[config.mk]
export PLATFORM = ihp-sg13g2
export DESIGN_NAME = alu_mc
export DESIGN_NICKNAME = d
export VERILOG_FILES = /design/src/rtl/alu_mc.sv
export SDC_FILE = /design/constraint.sdc
export NUM_CORES = 1
export LEC_CHECK = 0
export BUFFER_PORTS_ARGS = -buffer_cell sg13g2_buf_2
export CORE_MARGIN = 20
export CORE_UTILIZATION = 58
export CTS_BUF_LIST = sg13g2_buf_16
export CTS_CLUSTER_DIAMETER = 30
export DETAILED_ROUTE_END_ITERATION = 7
export PLACE_DENSITY = 0.8
export SLEW_MARGIN = 20
export SYNTH_ARGS = -nofsm -noshare
export SYNTH_HDL_FRONTEND = slang
export SYNTH_SLANG_ARGS = --single-unit
[constraint.sdc]
create_clock -name clk -period 2.1 [get_ports clk]
set_clock_uncertainty 0.05 [all_clocks]
set_input_delay 0.105 -clock clk [delete_from_list [all_inputs] [get_ports clk]]
set_output_delay 0.105 -clock clk [all_outputs]
set_load 0.005 [all_outputs]
[src/rtl/alu_mc.sv]
// alu_mc: multi-cycle ALU with valid/ready request and response handshakes.
// Single-cycle arithmetic/logic/shift ops, iterative shift-add multiply and
// an optional restoring divider compiled in with the ALU_MC_DIV_EN macro.
// Without ALU_MC_DIV_EN, ops 9/10 are treated as illegal and no divider exists.
module alu_mc #(
  parameter int WIDTH = 16
) (
  input  logic             clk,
  input  logic             rst_n,
  input  logic [3:0]       op,
  input  logic [WIDTH-1:0] a,
  input  logic [WIDTH-1:0] b,
  input  logic             in_valid,
  output logic             in_ready,
  output logic [WIDTH-1:0] result,
  output logic [3:0]       cc,
  output logic             out_valid,
  input  logic             out_ready
);

  localparam int CW = $clog2(WIDTH) + 1;
  localparam logic [CW-1:0]    CNT_LAST  = CW'(WIDTH - 1);
  localparam logic [WIDTH-1:0] SHIFT_LIM = WIDTH'(WIDTH);

  typedef enum logic [1:0] {
    IDLE = 2'd0,
    MUL  = 2'd1,
`ifdef ALU_MC_DIV_EN
    DIV  = 2'd3,
`endif
    HOLD = 2'd2
  } state_t;

  state_t state, state_next, target;

  logic [CW-1:0]    cnt;
  logic [WIDTH-1:0] acc, mcand, mplier, mul_acc_next;
  logic [WIDTH-1:0] sc_result;
  logic [3:0]       sc_cc;
  logic [WIDTH:0]   sum;
  logic             sc_c, sc_v, sc_illegal;
  logic             accept, last;

`ifdef ALU_MC_DIV_EN
  logic [3:0]       op_q;
  logic [WIDTH-1:0] rem, quo, dvsr, rem_next, quo_next, div_res;
  logic [WIDTH:0]   div_shift, div_diff;
`endif

  assign in_ready  = (state == IDLE) || (state == HOLD && out_ready);
  assign out_valid = (state == HOLD);
  assign accept    = in_valid && in_ready;
  assign last      = (cnt == CNT_LAST);

  // Destination state for an accepted request, decoded from the op code.
  always_comb begin
    target = HOLD;
    if (op == 4'd8) target = MUL;
`ifdef ALU_MC_DIV_EN
    if (op == 4'd9 || op == 4'd10) target = DIV;
`endif
  end

  // Single-cycle ops and their flags; anything unhandled here is illegal.
  always_comb begin
    // NOTE: every variable gets a default first so no path leaves it unassigned (no latch).
    sum        = '0;
    sc_result  = '0;
    sc_c       = 1'b0;
    sc_v       = 1'b0;
    sc_illegal = 1'b0;
    case (op)
      4'd0: begin
        sum       = {1'b0, a} + {1'b0, b};
        sc_result = sum[WIDTH-1:0];
        sc_c      = sum[WIDTH];
        sc_v      = (a[WIDTH-1] == b[WIDTH-1]) && (sc_result[WIDTH-1] != a[WIDTH-1]);
      end
      4'd1: begin
        sum       = {1'b0, a} + {1'b0, ~b} + {{WIDTH{1'b0}}, 1'b1};
        sc_result = sum[WIDTH-1:0];
        sc_c      = sum[WIDTH];
        sc_v      = (a[WIDTH-1] != b[WIDTH-1]) && (sc_result[WIDTH-1] != a[WIDTH-1]);
      end
      4'd2: sc_result = a & b;
      4'd3: sc_result = a | b;
      4'd4: sc_result = a ^ b;
      4'd5: sc_result = (b >= SHIFT_LIM) ? '0 : (a << b);
      4'd6: sc_result = (b >= SHIFT_LIM) ? '0 : (a >> b);
      4'd7: sc_result = (b >= SHIFT_LIM) ? {WIDTH{a[WIDTH-1]}} : $unsigned($signed(a) >>> b);
      default: sc_illegal = 1'b1;
    endcase
    sc_cc = sc_illegal ? 4'b0101
                       : {sc_result[WIDTH-1], ~|sc_result, sc_c, sc_v};
  end

  // One shift-add multiply step: add the shifted multiplicand when the low multiplier bit is set.
  assign mul_acc_next = mplier[0] ? (acc + mcand) : acc;

`ifdef ALU_MC_DIV_EN
  // One restoring divide step. A zero divisor always "subtracts", which
  // naturally yields an all-ones quotient and leaves the dividend as remainder.
  always_comb begin
    div_shift = {rem, quo[WIDTH-1]};
    div_diff  = div_shift - {1'b0, dvsr};
    if (!div_diff[WIDTH]) begin
      rem_next = div_diff[WIDTH-1:0];
      quo_next = {quo[WIDTH-2:0], 1'b1};
    end else begin
      rem_next = div_shift[WIDTH-1:0];
      quo_next = {quo[WIDTH-2:0], 1'b0};
    end
    div_res = (op_q == 4'd10) ? rem_next : quo_next;
  end
`endif

  // State register.
  always_ff @(posedge clk or negedge rst_n) begin
    // NOTE: sequential state uses non-blocking assignments so all registers update together.
    if (!rst_n) state <= IDLE;
    else        state <= state_next;
  end

  // Next-state logic.
  always_comb begin
    state_next = state;
    case (state)
      IDLE:    if (in_valid) state_next = target;
      MUL:     if (last) state_next = HOLD;
`ifdef ALU_MC_DIV_EN
      DIV:     if (last) state_next = HOLD;
`endif
      HOLD:    if (out_ready) state_next = in_valid ? target : IDLE;
      default: state_next = IDLE;
    endcase
  end

  // Datapath: capture on acceptance, iterate in MUL/DIV, hold the result in HOLD.
  always_ff @(posedge clk or negedge rst_n) begin
    if (!rst_n) begin
      cnt    <= '0;
      acc    <= '0;
      mcand  <= '0;
      mplier <= '0;
      result <= '0;
      cc     <= 4'b0000;
`ifdef ALU_MC_DIV_EN
      op_q   <= 4'd0;
      rem    <= '0;
      quo    <= '0;
      dvsr   <= '0;
`endif
    end else begin
      case (state)
        MUL: begin
          acc    <= mul_acc_next;
          mcand  <= mcand << 1;
          mplier <= mplier >> 1;
          cnt    <= last ? '0 : cnt + 1'b1;
          if (last) begin
            result <= mul_acc_next;
            cc     <= {mul_acc_next[WIDTH-1], ~|mul_acc_next, 2'b00};
          end
        end
`ifdef ALU_MC_DIV_EN
        DIV: begin
          rem <= rem_next;
          quo <= quo_next;
          cnt <= last ? '0 : cnt + 1'b1;
          if (last) begin
            result <= div_res;
            cc     <= {div_res[WIDTH-1], ~|div_res, 1'b0, ~|dvsr};
          end
        end
`endif
        default: begin
          if (accept) begin
            cnt <= '0;
            if (target == MUL) begin
              acc    <= '0;
              mcand  <= a;
              mplier <= b;
`ifdef ALU_MC_DIV_EN
            end else if (target == DIV) begin
              op_q <= op;
              rem  <= '0;
              quo  <= a;
              dvsr <= b;
`endif
            end else begin
              result <= sc_result;
              cc     <= sc_cc;
            end
          end
        end
      endcase
    end
  end

endmodule

==> results of run 1 <==
-- layer usage --
| metal | GRT usage (%) | wire length, µm | vias to the layer above |
|---|---|---|---|
| Metal5 | 0 | 200 | - |
| Metal3 | 22.1 | 20600 | 957 |
| Metal4 | 1.67 | 6290 | 32 |
| Metal1 | - | - | 5510 |
| Metal2 | 37.0 | 21300 | 5470 |
-- path summary, 6_finish.rpt --
check / endpoint / slack [ps]
setup reg to reg: cc[2]$_DFFE_PN0P_ / -330
min in group asynchronous: mcand[12]$_DFFE_PN0P_ / 80
hold / removal: state[1]$_DFFE_PN0P_ / 60
hold reg to reg: cnt[4]$_DFFE_PN0P_ / 230
setup / recovery: cc[2]$_DFFE_PN0P_ / -330
max in group asynchronous: acc[0]$_DFFE_PN0P_ / 1210
-- state kept, by name, indices dropped and copies added (netlist names) --
| name | count |
|---|---|
| cnt | 5 |
| cc | 3 |
| result | 16 |
| mcand | 16 |
| mplier | 16 |
| acc | 16 |
| state | 2 |
-- worst register-to-register path, stage delays in order (launching register included) --
cell and delay (ps):
dfrbpq_2 190, a21oi_2 90, a221oi_1 120, buf_2 130, o21ai_1 140, nand4_1 210, a21oi_2 140, a221oi_1 110
buf_2 130, o21ai_1 180, buf_1 120, a22oi_1 90, or2_1 130, nor4_2 180, nand4_1 220, nand3_1 80
-- kinds of logic (layout without fill, tap and decap cells) --
logic type | count (synthesis) | in the layout | share of synthesized area, %
xor gates and xnor gates | 42 | 42 | 3.74
buffers and inverters | 195 | 550 | 9.87
and+or+nand+nor | 599 | 599 | 32.3
muxes | 60 | 60 | 8.88
AOI/OAI and AO/OA | 374 | 374 | 23.0
DFF | 74 | 74 | 22.2
-- metrics by stage --
stage	worst slack, ps	total power, mW	TNS [ps]	hold WS [ps]
floorplan	13.8	4.74	0	152
global placement	-372	5.44	-697	217
global route	-383	7.97	-2490	23.8
detailed placement	-425	5.54	-1160	219
CTS	-130	7.40	-408	39.3
finish	-328	7.61	-1540	61.3
-- Yosys cell counts (all sizes together) --
library cell / number / area (µm²)
xnor2: 25 / 363
nor2b: 27 / 245
mux4: 18 / 686
nor3: 47 / 426
nand3: 58 / 526
or2: 18 / 165
nand2b: 31 / 281
nand2: 107 / 777
buf: 152 / 1380
a22oi: 34 / 369
mux2: 42 / 762
a21o: 31 / 394
or4: 6 / 87.1
and4: 7 / 102
nand3b: 13 / 165
inv: 43 / 234
and2: 46 / 417
xor2: 17 / 247
and3: 9 / 114
dfrbpq: 74 / 3630
or3: 9 / 116
a21oi: 136 / 1250
nor2: 162 / 1180
nor4: 25 / 294
o21ai: 142 / 1290
nand4: 34 / 370
a221oi: 31 / 450
-- power breakdown --
group	internal (mW)	switching [mW]
registers	2.57	0.290
clock network	1.19	0.509
logic	1.32	1.73
-- what timing repair did --
action	in CTS	in global routing
gates resized for setup	6	16
pin swaps	15	25
setup buffers	27	12
hold endpoints to repair	0	0
setup endpoints to repair	6	25
hold buffers	0	0
-- cell type report --
cell class                      instances  share of cell area (%)
Clock inverter                         15                   0.416
Multi-Input combinational cell       1075                    56.8
Timing Repair Buffer                  475                    19.2
Inverter                               43                    1.19
Sequential cell                        74                    18.5
Clock buffer                           17                    3.93
==> metrics.md, run 1 <==
| Metric | Value |
|---|---|
| Status | `complete, but fails checks` |
| Failing checks | `max-fanout violations, negative setup slack` |
| Max-Slew Margin vs Limit | `79.9%` |
| Die area | `0.0431 mm²` |
| Placed cell count | `1633` |
| CTS clk-pin slew, worst paths | `20 ps` |
| Syn Std Cell Area | `0.0163 mm²` |
| Final setup fails | `9` |
| Core Area | `0.0272 mm²` |
| Final hold viol count | `0` |
| Highest clock rate | `412 MHz` |
| Yosys Warn Count | `1` |
| Fin nets | `1726` |
| Commonest non-fill, non-tap cells in the layout | `buf_1, nor2_1, o21ai_1` |
| Grt total ovfl | `0` |
| Die Ht | `208 µm` |
| # port buffers | `61` |
| DR WL/cell | `28.5 µm` |
| Post-layout min period | `2430 ps` |
| Worst endpoint required time | `2140 ps` |
| Synthesized flop and latch total | `74` |
| Min-delay src | `out_ready` |
| Starting Density | `59.9%` |
| CP max FO | `6` |
| Synthesized instance count | `1344` |
| Leak pwr | `593 nW` |
| Commonest non-fill, non-tap cell in the layout | `buf_1` |
| CTS Root Cell | `buf_16` |
| # rows | `43` |
| Slowest-stage cell, CP | `nand4_1` |
| First-pass GRT wire length | `72800 µm` |
| Final WL | `48400 µm` |
| Max-fanout violation count | `1` |
| Worst Path Arrival | `2470 ps` |
| CP startpoint kind | `flop` |
| Worst skew pair latency | `220 ps` |
| Crit-path max cell delay | `220 ps` |
| Syn_nets | `1384` |
| Max VDD drop | `15.4 mV` |
| Max-slew violations | `0` |
| Synth Area per Inst | `12.1 µm²` |
| Antenna violations before repair | `0` |
| Vias in the first global route | `10800` |
| Sequential-to-total area share from yosys stat | `22.2%` |
| Number of remaining DRC errors | `0` |
| Largest net degree at the start of global routing | `17` |
| Antenna cells | `0` |
| RSZ-0062 raised after global routing | `yes` |
| Clock Sinks | `74` |
| Worst path bufs/invs | `3` |
| # fillers | `1359` |
| Worst reg2reg path startpoint | `acc[0]$_DFFE_PN0P_` |
| Area Growth Syn to Fin | `20.5%` |
| Via/cell ratio | `7.04` |
| CTS tree | `done` |
| Worst setup EP type | `flop` |
| Vias post-DR | `12000` |
| Final Cycle Share | `116%` |
| PD cells | `387 mW/mm²` |
| H-Tree Depth | `4` |
| Non-filler instance count after layout | `1699` |
| FF+latch area | `0.00363 mm²` |
| First-pass DRT Iterations | `5` |
| Levels on crit path | `15` |
| Setup CP Type | `reg2reg` |
| Placed inst area | `0.0184 mm²` |
| Gr usage total | `14.7%` |
| Yosys cell types | `36` |
| Clock Path Buffers | `2` |
| Layout Utilization | `72.2%` |
| R2R cell count | `15` |
| GP Congestion | `0.596` |
| Slew @ Worst Pin | `505 ps` |
| Worst setup margin | `-328 ps` |
| Worst path cell trace | `a21oi_2 > a221oi_1 > buf_2 > o21ai_1 > nand4_1 > a21oi_2 > a221oi_1 > buf_2 > o21ai_1 > buf_1 > a22oi_1 > or2_1 > nor4_2 > nand4_1 > nand3_1` |
| CP Launch Point | `acc[0]$_DFFE_PN0P_` |
| Critical path's top delay family | `compound AO/OA/AOI/OAI gates` |
| DPL Wire Length | `38000 µm` |
| Die Wd | `208 µm` |
| CTS buffer count | `17` |
| Share of cells above drive strength 1 | `9.06%` |
| Hold WC Path Type | `in2reg` |
| Hold Path Cell Cnt | `3` |
| IO Count | `62` |
| Number of tapcells | `0` |
| Multi-input logic area | `0.0112 mm²` |
| Max Cap Viol | `0` |
| Detail Route Antenna Nets | `0` |
| Drt first-iter violations | `1176` |
| Post-route cell area | `0.0196 mm²` |
Power figures use the tool's default switching activity.
==> run 2: changes to the inputs <==
--- a/config.mk
+++ b/config.mk
@@ -9,7 +9,7 @@
 export CORE_MARGIN = 20
 export CORE_UTILIZATION = 58
 export CTS_BUF_LIST = sg13g2_buf_16
-export CTS_CLUSTER_DIAMETER = 30
+export CTS_CLUSTER_DIAMETER = 100
 export DETAILED_ROUTE_END_ITERATION = 7
 export PLACE_DENSITY = 0.8
 export SLEW_MARGIN = 20
==> constraint.sdc (replaced) <==
create_clock -name clk -period 2.1 [get_ports clk]
set_clock_uncertainty 0.05 [all_clocks]
set_input_delay 0.42 -clock clk [delete_from_list [all_inputs] [get_ports clk]]
set_output_delay 0.42 -clock clk [all_outputs]
set_load 0.005 [all_outputs]
==> metrics.md, run 2 (synthesis results as in run 1) <==
| Metric | Value |
|---|---|
| Status | `complete, but fails checks` |
| Failing checks | `max-fanout violations, negative setup slack` |
| Min-delay src | `cnt[4]$_DFFE_PN0P_` |
| Commonest non-fill, non-tap cells in the layout | `buf_1, nor2_1, o21ai_1` |
| Number of remaining DRC errors | `0 (unchanged)` |
| Core Area | `0.0272 mm² (unchanged)` |
| Sequential power share | `37.1% (-0.5 points)` |
| Clock Sinks | `74 (unchanged)` |
| PD cells | `367 mW/mm² (-5.3%)` |
| CTS Root Cell | `buf_16` |
| R2R cell count | `17 (+2)` |
| Worst Path Arrival | `2500 ps (+30 ps)` |
| Comb power frac | `40.9% (+0.8 points)` |
| Max VDD drop | `4.70 mV (-69%)` |
| Worst setup EP type | `flop` |
| Starting Density | `59.9% (unchanged)` |
| RSZ-0062 raised after global routing | `yes` |
| Detail Route Antenna Nets | `0 (unchanged)` |
| CTS clk-pin slew, worst paths | `20 ps (about the same)` |
| Crit-path max cell delay | `290 ps (+70 ps)` |
| CTS tree | `done` |
| Commonest non-fill, non-tap cell in the layout | `buf_1` |
| # port buffers | `61 (unchanged)` |
| Max-fanout violation count | `1 (unchanged)` |
| Leak pwr | `538 nW (-9.3%)` |
| Clock Path Buffers | `2 (unchanged)` |
| Fin nets | `1849 (+7.1%)` |
| Number of tapcells | `0 (unchanged)` |
| Via/cell ratio | `6.95 (-1.3%)` |
| Vias post-DR | `12700 (+5.9%)` |
| Worst skew pair latency | `220 ps (about the same)` |
| Highest clock rate | `408 MHz (-0.98%)` |
| Drt first-iter violations | `1416 (+20%)` |
| Worst path cell trace | `buf_2 > nor4_2 > nand4_1 > buf_1 > nor2_1 > mux2_1 > o21ai_1 > a22oi_1 > nor4_2 > and3_1 > and4_1 > and4_1 > nand3_1 > nand3_1` |
| Gr usage total | `15.8% (+1.0 points)` |
| Final WL | `52200 µm (+7.8%)` |
| Hold Path Cell Cnt | `1 (-2)` |
| Clock share of power | `22.0% (-0.3 points)` |
| Internal power | `5.15 mW (+1.4%)` |
| DR WL/cell | `28.6 µm (+0.49%)` |
| WHS Endpoint | `cnt[4]$_DFFE_PN0P_` |
| Vias in the first global route | `11500 (+6.6%)` |
| Setup CP Type | `in2reg` |
| Max Cap Viol | `0 (unchanged)` |
| Worst setup margin | `-352 ps (-23.9 ps)` |
| CP max FO | `3 (-3)` |
| H-Tree Depth | `4 (unchanged)` |
| Antenna cells | `0 (unchanged)` |
| Switch share | `33.3% (+0.043 points)` |
| Slew @ Worst Pin | `810 ps (+305 ps)` |
| DPL Wire Length | `40400 µm (+6.1%)` |
| Die Wd | `208 µm (unchanged)` |
| Slowest-stage cell, CP | `nor4_2` |
| GP Congestion | `0.619 (+3.9%)` |
| CTS buffer count | `17 (unchanged)` |
| Hold bufs inserted after CTS | `0 (unchanged)` |
| Largest net degree at the start of global routing | `17 (unchanged)` |
| First-pass DRT Iterations | `5 (unchanged)` |
| Max-slew violations | `0 (unchanged)` |
| Worst endpoint required time | `2150 ps (about the same)` |
| Hold WC Path Type | `reg2reg` |
| Post-layout min period | `2450 ps (+23.9 ps)` |
| Final setup fails | `14 (+5)` |
| Layout Utilization | `77.3% (+5.2 points)` |
| Grt total ovfl | `0 (unchanged)` |
| Max-Slew Margin vs Limit | `67.7% (-12 points)` |
| Die Ht | `208 µm (unchanged)` |
| # rows | `43 (unchanged)` |
| Post-route cell area | `0.0211 mm² (+7.2%)` |
| Final Cycle Share | `117% (+1.1 points)` |
| Share of cells above drive strength 1 | `11.9% (+2.8 points)` |
| First-pass GRT wire length | `77900 µm (+7.0%)` |
| Antenna violations before repair | `0 (unchanged)` |
| Placed cell count | `1749 (+7.1%)` |
| FF-to-FF End | `result[15]$_DFFE_PN0P_` |
| Switching power | `2.57 mW (+1.6%)` |
| Final hold viol count | `0 (unchanged)` |
| Area Growth Syn to Fin | `29.1%` |
| CP startpoint kind | `input port` |
| Worst reg2reg path startpoint | `acc[0]$_DFFE_PN0P_` |
| IO Count | `62 (unchanged)` |
| Non-filler instance count after layout | `1822 (+7.2%)` |
| Placed inst area | `0.0195 mm² (+5.5%)` |
| Reg2reg setup slack | `-290 ps (+40 ps)` |
| Die area | `0.0431 mm² (unchanged)` |
run 2: how the worst max path moves through the flow:
stage          slack [ps]               start  cells after the start                     end
4_1_cts              -190  acc[0]$_DFFE_PN0P_                     16  result[15]$_DFFE_PN0P_
2_1_floorplan        -100                a[0]                     15       cc[2]$_DFFE_PN0P_
3_5_place_dp         -610                b[1]                     15       cc[2]$_DFFE_PN0P_
5_1_grt              -460  acc[0]$_DFFE_PN0P_                     17  result[15]$_DFFE_PN0P_
3_3_place_gp         -600                b[7]                     14       cc[2]$_DFFE_PN0P_
6_report             -350                b[8]                     14       cc[2]$_DFFE_PN0P_
run 2: stage by stage:
| stage | worst slack (ps) | setup TNS, ps | hold WS (ps) | power (mW) |
|---|---|---|---|---|
| 3_5_place_dp | -608 | -4390 | 223 | 5.66 |
| 3_3_place_gp | -601 | -2940 | 217 | 5.53 |
| 5_1_grt | -458 | -3660 | 236 | 8.08 |
| 6_report | -352 | -1810 | 227 | 7.72 |
| 2_1_floorplan | -98.1 | -108 | 207 | 4.75 |
| 4_1_cts | -193 | -637 | 228 | 7.52 |
run 2: cell type report:
class / instances / area [µm²]
Clock inverter: 15 / 81.6
Multi-Input combinational cell: 1075 / 11300
Timing Repair Buffer: 598 / 5070
Clock buffer: 17 / 771
Sequential cell: 74 / 3630
Fill cell: 1208 / 6180
Inverter: 43 / 234
run 2: power groups by stage:
| stage | sequential [mW] | combinational, mW | clock, mW |
|---|---|---|---|
| after global routing | 2.91 | 3.41 | 1.77 |
| after global placement | 2.83 | 2.69 | 0 |
| final | 2.86 | 3.16 | 1.70 |
| after floorplan | 2.71 | 2.04 | 0 |
| after CTS | 2.85 | 2.97 | 1.70 |
| after detailed placement | 2.85 | 2.81 | 0 |
run 2: timing repair:
item | 4_1_cts | 5_1_grt
gates cloned | 0 | 0
setup endpoints to repair | 11 | 22
resized for setup | 40 | 24
pin swaps | 39 | 30
setup buffers | 33 | 12
run 2: metal layers:
metal	up-vias	routed length, µm	GRT usage (%)
Metal5	-	399	0
Metal3	1226	21200	23.3
Metal2	5580	21900	38.6
Metal1	5774	-	-
Metal4	90	8710	3.28
run 2: worst max-delay path, delay by kind of cell:
| family | cells | cell delay [ps] |
|---|---|---|
| AOI/OAI and AO/OA | 2 | 230 |
| muxes | 1 | 210 |
| and+or+nand+nor | 9 | 1460 |
| buffers and inverters | 2 | 180 |
==> run 3: changes to the inputs <==
--- a/config.mk
+++ b/config.mk
@@ -6,6 +6,7 @@
 export NUM_CORES = 1
 export LEC_CHECK = 0
 export BUFFER_PORTS_ARGS = -buffer_cell sg13g2_buf_2
+export CORE_ASPECT_RATIO = 0.75
 export CORE_MARGIN = 20
 export CORE_UTILIZATION = 58
 export CTS_BUF_LIST = sg13g2_buf_16
==> metrics.md, run 3 (synthesis results as in run 1) <==
| Metric | Value |
|---|---|
| CP startpoint kind | `flop` |
| # fillers | `1175 (-2.7%)` |
| Sequential power share | `36.1% (-1.0 points)` |
| Comb power frac | `42.4% (+1.5 points)` |
| DR WL/cell | `29.3 µm (+2.4%)` |
| CP Launch Point | `acc[0]$_DFFE_PN0P_` |
| Antenna violations before repair | `0 (unchanged)` |
| Switching power | `2.80 mW (+9.1%)` |
| Number of tapcells | `0 (unchanged)` |
| Die area | `0.0433 mm² (+0.32%)` |
| Clock Sinks | `74 (unchanged)` |
| Antenna cells | `0 (unchanged)` |
| Number of remaining DRC errors | `0 (unchanged)` |
| # rows | `37 (-14%)` |
| Area Growth Syn to Fin | `27.2%` |
| Detail Route Antenna Nets | `0 (unchanged)` |
| Grt total ovfl | `0 (unchanged)` |
| GP Congestion | `0.656 (+6.0%)` |
| Worst setup margin | `-440 ps (-87.2 ps)` |
| Setup WS pre-CTS | `-459 ps (+149 ps)` |
| Max Cap Viol | `0 (unchanged)` |
| Setup CP Type | `reg2reg` |
| RSZ-0062 raised after global routing | `yes` |
| Worst endpoint required time | `2150 ps (about the same)` |
| CTS clk-pin slew, worst paths | `20 ps (about the same)` |
| Switch share | `35.2% (+1.9 points)` |
| Min-delay src | `cnt[4]$_DFFE_PN0P_` |
| Non-filler instance count after layout | `1798 (-1.3%)` |
| Max-Slew Margin vs Limit | `71.2% (+3.4 points)` |
| Hold slack | `227 ps (+0.305 ps)` |
| Fin nets | `1825 (-1.3%)` |
| Worst setup EP type | `flop` |
| Max-slew violations | `0 (unchanged)` |
| Worst skew pair latency | `220 ps (about the same)` |
| IO Count | `62 (unchanged)` |
| Clock Path Buffers | `2 (unchanged)` |
| Max VDD drop | `11.7 mV (+150%)` |
| Vias post-DR | `12400 (-2.1%)` |
| Final setup fails | `20 (+6)` |
| Commonest non-fill, non-tap cell in the layout | `buf_1` |
| Layout Utilization | `76.7% (-0.62 points)` |
| Final Cycle Share | `121% (+4.2 points)` |
| Placed cell count | `1742 (-0.40%)` |
| Largest net degree at the start of global routing | `17 (unchanged)` |
| Internal power | `5.17 mW (+0.36%)` |
| Via/cell ratio | `6.90 (-0.75%)` |
| Vias in the first global route | `11700 (+1.5%)` |
| Multi-input logic area | `0.0113 mm² (+0.26%)` |
| CP max FO | `6 (+3)` |
| First-pass DRT Iterations | `5 (unchanged)` |
| Core Area | `0.0271 mm² (-0.64%)` |
| CTS Root Cell | `buf_16` |
| Hold WC Path Type | `reg2reg` |
| Die Ht | `185 µm (-11%)` |
| DPL Wire Length | `41000 µm (+1.6%)` |
| Die Wd | `234 µm (+12%)` |
| Status | `complete, but fails checks` |
| Failing checks | `max-fanout violations, negative setup slack` |
| Post-layout min period | `2540 ps (+87.2 ps)` |
| Worst reg2reg path startpoint | `acc[0]$_DFFE_PN0P_` |
| Share of cells above drive strength 1 | `11.8% (-0.064 points)` |
| CTS buffer count | `17 (unchanged)` |
| Commonest non-fill, non-tap cells in the layout | `buf_1, nor2_1, o21ai_1` |
| Clock share of power | `21.5% (-0.5 points)` |
| Slew @ Worst Pin | `723 ps (-86.3 ps)` |
| Max-fanout violation count | `1 (unchanged)` |
| Final WL | `52700 µm (+1.1%)` |
| FF+latch area | `0.00363 mm² (about the same)` |
| # port buffers | `61 (unchanged)` |
| Highest clock rate | `394 MHz (-3.4%)` |
| Starting Density | `60.3% (+0.39 points)` |
| Worst Path Arrival | `2590 ps (+90 ps)` |
| Drt first-iter violations | `1180 (-17%)` |
| Leak pwr | `548 nW (+1.7%)` |
| Gr usage total | `15.7% (-0.056 points)` |
| CTS tree | `done` |
| Final hold viol count | `0 (unchanged)` |
| H-Tree Depth | `4 (unchanged)` |
| First-pass GRT wire length | `78800 µm (+1.1%)` |
| PD cells | `384 mW/mm² (+4.8%)` |
## run 3: changes by cell type in the layout (fill, tap and decap cells not counted), moves of 2 or more
cell / before / now
nand2_1: 105 / 102
buf_16: 22 / 18
buf_1: 441 / 427
buf_2: 126 / 121
nand2_2: 2 / 5
a21oi_1: 128 / 126
a21oi_2: 8 / 10
buf_4: 13 / 11
## run 3: path summary, 6_finish.rpt
check                                          end  slack [ps]  cells past startpoint
worst min register to register  cnt[4]$_DFFE_PN0P_         230                      1
min in group asynchronous       cnt[3]$_DFFE_PN0P_         330                      1
worst min-delay path            cnt[4]$_DFFE_PN0P_         230                      1
worst max register to register   cc[2]$_DFFE_PN0P_        -440                     17
max in group asynchronous       acc[3]$_DFFE_PN0P_        1070                      3
worst max-delay path             cc[2]$_DFFE_PN0P_        -440                     17
## run 3: power by group through the flow
stage	clock [mW]	sequential [mW]	combinational [mW]
2_1_floorplan	0	2.71	2.04
3_3_place_gp	0	2.83	2.77
3_5_place_dp	0	2.85	2.91
4_1_cts	1.70	2.86	3.11
5_1_grt	1.78	2.91	3.60
6_report	1.72	2.88	3.38
## run 3: critical path: stages (launching register included)
cell	delay [ps]
dfrbpq_2	200
nand3_1	140
a221oi_1	310
buf_8	160
buf_1	90
o21ai_1	100
buf_1	100
nand4_1	90
nand2_1	110
a221oi_1	130
buf_2	160
nor4_2	70
nor4_2	160
mux2_1	210
nand3_1	80
buf_1	90
nand4_1	130
nand3_1	60
## run 3: what timing repair did
item                       CTS  global route
pin swaps                   27            29
setup buffers               21            15
resized for setup           22            27
setup endpoints to repair   16            22
cloned                       0             0
hold buffers                 0             0
## run 3: final cells by class
type                       instances  share of cell area [%]
clock inverter                    15                   0.393
clock buffer                      17                    3.72
timing repair buffer             574                    22.8
inverter                          43                    1.13
multi-input combinational       1075                    54.4
sequential                        74                    17.5
## run 3: per-layer routing
layer / vias to the layer above / global-route usage (%) / wire, µm / part of all wire (%)
Metal5: - / 0.287 / 970 / 1.8
Metal2: 5565 / 34.3 / 21000 / 40
Metal3: 1031 / 27.3 / 24800 / 47
Metal1: 5720 / - / - / -
Metal4: 93 / 2.00 / 5970 / 11
## run 3: stage by stage
step	instance area [µm²]	total power [mW]	setup TNS, ps
global placement	19500	5.60	-2230
detailed placement	19500	5.75	-3240
global route	20700	8.30	-6340
finish	20700	7.98	-4720
floorplan	16500	4.75	-108
CTS	20500	7.66	-2510
